### config.mk
export PLATFORM = asap7
export DESIGN_NAME = mult_seq
export DESIGN_NICKNAME = d
export VERILOG_FILES = /design/src/rtl/mult_seq_pkg.sv /design/src/rtl/adder_rc.sv /design/src/rtl/mult_seq.sv
export SDC_FILE = /design/constraint.sdc
export NUM_CORES = 1
export LEC_CHECK = 0
export ABC_AREA = 1
export BUFFER_PORTS_ARGS = -buffer_cell BUFx2_ASAP7_75t_R
export CAP_MARGIN = 0
export CORE_MARGIN = 1
export CORE_UTILIZATION = 45
export CORNER = BC
export CTS_BUF_LIST = BUFx16f_ASAP7_75t_R
export DETAILED_ROUTE_END_ITERATION = 12
export PLACE_DENSITY_LB_ADDON = 0.1
export SYNTH_ARGS = -nofsm -noshare
export SYNTH_HDL_FRONTEND = slang
export SYNTH_SLANG_ARGS = --single-unit
### constraint.sdc
# times in ps, capacitances in fF
create_clock -name clk -period 230 [get_ports clk]
set_clock_uncertainty 5 [all_clocks]
set_input_delay 57.5 -clock clk [delete_from_list [all_inputs] [get_ports clk]]
set_output_delay 57.5 -clock clk [all_outputs]
set_load 5 [all_outputs]
### src/rtl/mult_seq_pkg.sv
// Shared types for the sequential shift-and-add multiplier.
package mult_seq_pkg;
    typedef enum logic [1:0] {IDLE, CALC, DONE} mult_seq_state_t;
endpackage

### src/rtl/adder_rc.sv
// Ripple-carry adder: s/co = a + b + ci, purely combinational.
module adder_rc #(
    parameter int WIDTH = 4
) (
    input  logic [WIDTH-1:0] a,
    input  logic [WIDTH-1:0] b,
    input  logic             ci,
    output logic [WIDTH-1:0] s,
    output logic             co
);
    logic [WIDTH:0] c;

    assign c[0] = ci;

    for (genvar i = 0; i < WIDTH; i++) begin : g_bit
        assign s[i]   = a[i] ^ b[i] ^ c[i];
        assign c[i+1] = (a[i] & b[i]) | (c[i] & (a[i] ^ b[i]));
    end

    assign co = c[WIDTH];
endmodule

### src/rtl/mult_seq.sv
// Sequential unsigned shift-and-add multiplier, one add+shift per clock.
// Optional ovf output enabled by defining MULT_SEQ_OVF_EN.
module mult_seq
    import mult_seq_pkg::*;
#(
    parameter int WIDTH = 4
) (
    input  logic               clk,
    input  logic               rst_n,
    input  logic               in_valid,
    output logic               in_ready,
    input  logic [WIDTH-1:0]   a,
    input  logic [WIDTH-1:0]   b,
    output logic               out_valid,
    input  logic               out_ready,
    output logic [2*WIDTH-1:0] p
`ifdef MULT_SEQ_OVF_EN
    ,
    output logic               ovf
`endif
);
    localparam int CW = $clog2(WIDTH);
    localparam logic [CW-1:0] CNT_LAST = CW'(WIDTH - 1);

    mult_seq_state_t  state;
    logic [WIDTH-1:0] mcand;
    logic [WIDTH-1:0] acc_hi;
    logic [WIDTH-1:0] acc_lo;
    logic [CW-1:0]    cnt;

    logic [WIDTH-1:0] add_b;
    logic [WIDTH-1:0] sum;
    logic             carry;

    assign add_b = acc_lo[0] ? mcand : '0;

    adder_rc #(.WIDTH(WIDTH)) u_add (
        .a  (acc_hi),
        .b  (add_b),
        .ci (1'b0),
        .s  (sum),
        .co (carry)
    );

    always_ff @(posedge clk or negedge rst_n) begin
        if (!rst_n) begin
            state     <= IDLE;
            mcand     <= '0;
            acc_hi    <= '0;
            acc_lo    <= '0;
            cnt       <= '0;
            in_ready  <= 1'b1;
            out_valid <= 1'b0;
        end else begin
            unique case (state)
                IDLE: begin
                    if (in_valid) begin
                        mcand    <= a;
                        acc_hi   <= '0;
                        acc_lo   <= b;
                        cnt      <= '0;
                        in_ready <= 1'b0;
                        state    <= CALC;
                    end
                end
                CALC: begin
                    // carry becomes the new MSB; multiplier bits shift out the bottom
                    {acc_hi, acc_lo} <= {carry, sum, acc_lo[WIDTH-1:1]};
                    cnt <= cnt + 1'b1;
                    if (cnt == CNT_LAST) begin
                        out_valid <= 1'b1;
                        state     <= DONE;
                    end
                end
                DONE: begin
                    if (out_ready) begin
                        out_valid <= 1'b0;
                        in_ready  <= 1'b1;
                        state     <= IDLE;
                    end
                end
                default: begin
                    out_valid <= 1'b0;
                    in_ready  <= 1'b1;
                    state     <= IDLE;
                end
            endcase
        end
    end

    assign p = {acc_hi, acc_lo};

`ifdef MULT_SEQ_OVF_EN
    assign ovf = out_valid && (acc_hi != '0);
`endif
endmodule

==> results of run 1 <==
-- registers in the layout, indices dropped and copies added (netlist names) --
signal / cells
in_ready: 1
state: 2
acc_hi: 4
mcand: 4
out_valid: 1
cnt: 2
acc_lo: 4
-- final cells by class --
class,instances,area [sq um],area share (%)
multi-input cells,60,6.15,33.3
inverters,18,0.889,4.81
repair buffers,23,1.71,9.23
tie cells,18,0.787,4.26
flip-flops and latches,18,6.82,36.9
clock buffers,3,0.962,5.21
well taps,40,1.17,6.31
-- path summary, 6_finish.rpt --
check	to	from	slack, ps	cells after the start
worst max-delay path	acc_hi[2]	acc_lo[0]	16	7
max in group asynchronous	in_ready	rst_n	156	1
min in group clk	acc_hi[3]	acc_hi[3]	33	1
worst min register to register	acc_hi[3]	acc_hi[3]	33	1
worst min-delay path	acc_lo[1]	rst_n	32	1
worst max register to register	acc_hi[2]	acc_lo[0]	16	7
-- critical path, stage by stage, from the launching register on --
cell and delay (ps):
DFFASRHQNx1 51, NOR2x1 13, NAND2x1 14, FAx1 20, INVx1 12, FAx1 25, FAx1 43, OAI22x1 13
-- logic make-up after synthesis --
kind of cell,share of synthesized area (%)
buf+inv,7.84
fa+ha+maj,4.33
simple gates,21.8
flops,48.3
compound gates,17.4
other cells,0.310
-- power by group --
part,switching (W),internal (W)
Clock,0.0000450,0.000119
Sequential,0.0000542,0.000206
Combinational,0.000274,0.000174
Total,0.000373,0.000498
-- through the flow --
step                      area [sq um]  std cells
after floorplan                   14.9        116
after global placement            17.5        177
after detailed placement          17.5        177
after CTS                         18.5        180
after global routing              18.5        180
final                             18.5        180
-- synthesized netlist by cell type --
| master | n | area share [%] |
|---|---|---|
| TIEHIx1 | 1 | 0.31 |
| AOI21x1 | 10 | 8.3 |
| NAND2x1 | 8 | 5.0 |
| INVx5 | 1 | 0.72 |
| AND2x2 | 2 | 1.2 |
| DFFASRHQNx1 | 18 | 48 |
| NOR2x1 | 19 | 12 |
| INVx1 | 16 | 5.0 |
| OR2x2 | 2 | 1.2 |
| BUFx6f | 1 | 1.0 |
| AO21x1 | 5 | 3.1 |
| OA21x2 | 1 | 0.72 |
| FAx1 | 3 | 4.3 |
| OAI21x1 | 4 | 3.3 |
| OR4x1 | 1 | 0.72 |
| BUFx2 | 1 | 0.52 |
| AND3x1 | 3 | 1.9 |
| OAI22x1 | 2 | 2.1 |
| INVx4 | 1 | 0.62 |
-- per-layer routing --
layer,vias to the layer above,wire length (um)
M3,39,126
M1,363,-
M2,517,82
M5,0,19
M6,0,0
M7,-,0
M4,22,12
==> flow_metrics.py, run 1 <==
metrics = {
    "timing": {
        "post-route-period-util_pct": 92.9,
        "final.setup.tns_ps": 0,
        "fmax_mhz": 4680,
        "slew_headroom_pct": 69.8,
        "rsz0062_at_grt": "false",
        "min_period_ps": 214,
        "setup_viol": 0,
        "hold_ws_ps": 31.9,
        "fin_ws_ps": 16.4,
        "worstMarginPinSlew_ps": 96.7,
        "drv_slew": 0,
        "hold_violations": 0,
    },
    "finish": {
        "fillCellCount": 166,
        "fin_nets": 157,
        "layout.cells.most_common": "BUFx2",
        "syn2layout_area_growth_pct": 30.9,
        "n_antenna_cell": 0,
        "layout_common_cells": "21 x BUFx2, 19 x NOR2x1, 18 x DFFASRHQNx1, 18 x TIEHIx1, 16 x INVx1",
        "finish.utilization_pct": 61.6,
        "drive_above_1_share_pct": 23.6,
    },
    "drt": {
        "drtIter0Drc": 21,
        "firstDrtPassIters": 2,
        "wl_per_cell_um": 1.34,
        "vias": 941,
        "routed_wl_um": 241,
        "drtAntennaViolNets": 0,
        "drc": 0,
        "viasPerCell": 5.23,
    },
    "cts": {
        "clockBufferDepth": 2,
        "post-cts-setup-buffer-count": 0,
        "clk_pin_slew_ps": 7,
        "cts_tree": "done",
        "cts_buffers": 3,
        "cts_root_buf": "BUFx16f",
        "insertion_delay_ps": 28,
        "cts.sinks": 18,
        "h-tree-depth": 1,
        "ctsHoldBuffers": 0,
        "ctsResizeCount": 0,
    },
    "critical_path": {
        "setup.worst_path.end_class": "flop",
        "cp.arrival_ps": 221,
        "path_max_fanout": 4,
        "crit_type": "reg2reg",
        "crit_required_ps": 237,
        "crit_path_start_kind": "flop",
    },
    "die": {
        "coreArea_sq_um": 30.0,
        "die_h_um": 7.60,
        "pin_count": 22,
        "rows": 20,
        "start_util_pct": 47.0,
        "die-area_sq_um": 57.8,
        "die_w_um": 7.60,
    },
    "global_route": {
        "grt.overflow.total": 0,
        "grt_max_degree": 19,
        "grt_pass1_vias": 1001,
        "m2_usage_pct": 10.8,
        "m3_usage_pct": 11.9,
        "grt.m4_usage_pct": 1.71,
        "grtUsageTotal_pct": 5.65,
        "top_usage_layer": "M3",
        "grt_pass1_wl_um": 414,
    },
    "power_and_ir_drop": {
        "p_leak_nw": 8.37,
        "power.density_mw_per_mm2": 47100,
        "power_w": 0.000872,
        "ir_worst_vdd_mv": 22.6,
    },
    "place": {
        "gp_congestion": 0.468,
        "hpwl_um": 186,
        "dp_slack_ps": 18.6,
        "port_buffers": 21,
    },
    "worst_hold_path": {
        "hold_class": "in2async",
    },
    "logic_synthesis": {
        "ys_seq_area_share_pct": 48.3,
        "ys.warnings.count": 1,
        "syn_area_sq_um": 14.1,
        "ys_ff_latch": 18,
        "synthCells": 99,
        "syn_avg_cell_area_sq_um": 0.143,
        "synth_cell_types": 19,
    },
    "run": {
        "maxCapViolCount": 0,
    },
    "outcome": {
        "status": "complete, no violations",
    },
}
Note: power is estimated with default switching activity, not from simulation.
==> inputs of run 2 (changes only) <==
Settings changed: CORE_MARGIN 1 to 1.5.
==> run 2 against run 1 <==
Net effect: die area up 28%; power up 0.26%; cell count grew 0.56%.
==> flow_metrics.py, run 2 (same netlist as run 1, synthesis figures left out) <==
metrics = {
    "timing": {
        "slew_headroom_pct": 69.2,
        "setup_viol": 0,
        "drv_slew": 0,
        "worstMarginPinSlew_ps": 98.6,
        "rsz0062_at_grt": "false",
        "min_period_ps": 212,
        "hold_violations": 0,
        "fmax_mhz": 4720,
        "final.setup.tns_ps": 0,
        "hold_ws_ps": 32.1,
        "post-route-period-util_pct": 92.1,
    },
    "die": {
        "pin_count": 22,
        "die-area_sq_um": 74.0,
        "die_w_um": 8.60,
        "die_h_um": 8.60,
        "start_util_pct": 47.0,
        "rows": 20,
        "coreArea_sq_um": 30.0,
    },
    "cts": {
        "clk_pin_slew_ps": 8,
        "insertion_delay_ps": 28,
        "cts.sinks": 18,
        "h-tree-depth": 1,
        "ctsHoldBuffers": 0,
        "cts_root_buf": "BUFx16f",
        "cts_buffers": 3,
        "ctsResizeCount": 0,
        "cts_tree": "done",
        "clockBufferDepth": 2,
        "post-cts-setup-buffer-count": 0,
    },
    "critical_path": {
        "path_cells": "NOR2x1 -> NAND2x1 -> FAx1 -> INVx1 -> FAx1 -> FAx1 -> OAI22x1",
        "max_stage_delay_ps": 51,
        "reg2reg_to": "acc_hi[2]",
        "crit_type": "reg2reg",
        "worstRegToRegCells": 7,
        "critPathMostFrequentCell": "FAx1",
        "reg2reg_slack_ps": 18,
        "crit_path_start_kind": "flop",
        "crit_required_ps": 238,
        "cp.arrival_ps": 219,
        "crit_slowest_cell": "DFFASRHQNx1",
        "setup.worst_path.end_class": "flop",
        "r2r_start": "acc_lo[0]",
        "path_max_fanout": 4,
    },
    "global_route": {
        "grt_pass1_vias": 918,
        "grt_max_degree": 19,
        "grt.overflow.total": 0,
        "grt_pass1_wl_um": 414,
        "grtUsageTotal_pct": 4.23,
    },
    "power_and_ir_drop": {
        "ir_worst_vdd_mv": 26.4,
        "power.density_mw_per_mm2": 47100,
        "p_leak_nw": 8.41,
    },
    "drt": {
        "wl_m4_um": 12,
        "wl_per_cell_um": 1.29,
        "m3_length_um": 121,
        "vias": 928,
        "drtIter0Drc": 10,
        "drc": 0,
        "firstDrtPassIters": 2,
        "routed_wl_um": 234,
        "drtAntennaViolNets": 0,
        "viasPerCell": 5.13,
        "m2_length_um": 81,
    },
    "worst_hold_path": {
        "hold_class": "in2async",
    },
    "place": {
        "hpwl_um": 190,
        "port_buffers": 21,
        "gp_congestion": 0.472,
    },
    "finish": {
        "syn2layout_area_growth_pct": 31.3,
        "layout.cells.most_common": "BUFx2",
        "multi_input_area_sq_um": 6.15,
        "regArea_sq_um": 6.82,
        "layout_common_cells": "21 x BUFx2, 19 x NOR2x1, 18 x DFFASRHQNx1, 18 x TIEHIx1, 16 x INVx1",
        "reg_top3": "acc_hi x4, acc_lo x4, mcand x4",
        "fillCellCount": 165,
        "fin_nets": 157,
        "drive_above_1_share_pct": 24.1,
        "n_antenna_cell": 0,
    },
    "outcome": {
        "status": "complete, no violations",
    },
    "run": {
        "maxCapViolCount": 0,
    },
}
## run 2: cell types whose count changed in the layout (fill, tap and decap cells not counted), sizes merged
cell  before  now
INV       18   19
## run 2: cell type report
class / count / share of cell area (%)
inverters: 18 / 4.80
well taps: 40 / 6.29
clock inverters: 1 / 0.314
multi-input cells: 60 / 33.2
clock buffers: 3 / 5.19
repair buffers: 23 / 9.20
flip-flops and latches: 18 / 36.8
tie cells: 18 / 4.25
## run 2: worst max path at each step
stage | from | endpoint | slack [ps]
2_1_floorplan | acc_hi[0] | acc_hi[2] | 13
3_3_place_gp | acc_lo[0] | acc_hi[2] | 23
3_5_place_dp | acc_lo[0] | acc_hi[2] | 18
4_1_cts | acc_lo[0] | acc_hi[2] | 17
5_1_grt | acc_lo[0] | acc_hi[2] | 9
6_report | acc_lo[0] | acc_hi[2] | 18
## run 2: routing by layer
layer | track usage, % | part of all wire [%] | up-vias
M4 | 1.84 | 5.1 | 20
M1 | - | - | 364
M2 | 7.76 | 35 | 498
M7 | 0 | 0 | -
M6 | 0 | 0 | 0
M5 | 2.20 | 8.1 | 0
M3 | 8.82 | 52 | 46
## run 2: worst max-delay path, delay by kind of cell, from the launching register on
kind | cells | cell delay (ps)
simple gates | 2 | 26
fa+ha+maj | 3 | 87
compound gates | 1 | 14
buf+inv | 1 | 12
flops | 1 | 51
## run 2: where the power goes
| group | switching [W] | internal (W) | leakage [nW] |
|---|---|---|---|
| clock | 0.0000485 | 0.000120 | 1.01 |
| combinational | 0.000272 | 0.000174 | 5.30 |
| sequential | 0.0000532 | 0.000205 | 2.10 |
## run 2: metrics by stage
stage / utilization [%] / setup slack (ps) / total power, W / instance area, sq um / instances
floorplan: - / 12.8 / 0.000637 / 14.9 / 116
global placement: 58.3 / 23.0 / 0.000707 / 17.5 / 177
detailed placement: 58.3 / 18.0 / 0.000710 / 17.5 / 177
CTS: 61.7 / 17.0 / 0.000881 / 18.5 / 181
global route: 61.7 / 9.45 / 0.000907 / 18.5 / 181
finish: 61.7 / 18.2 / 0.000874 / 18.5 / 181
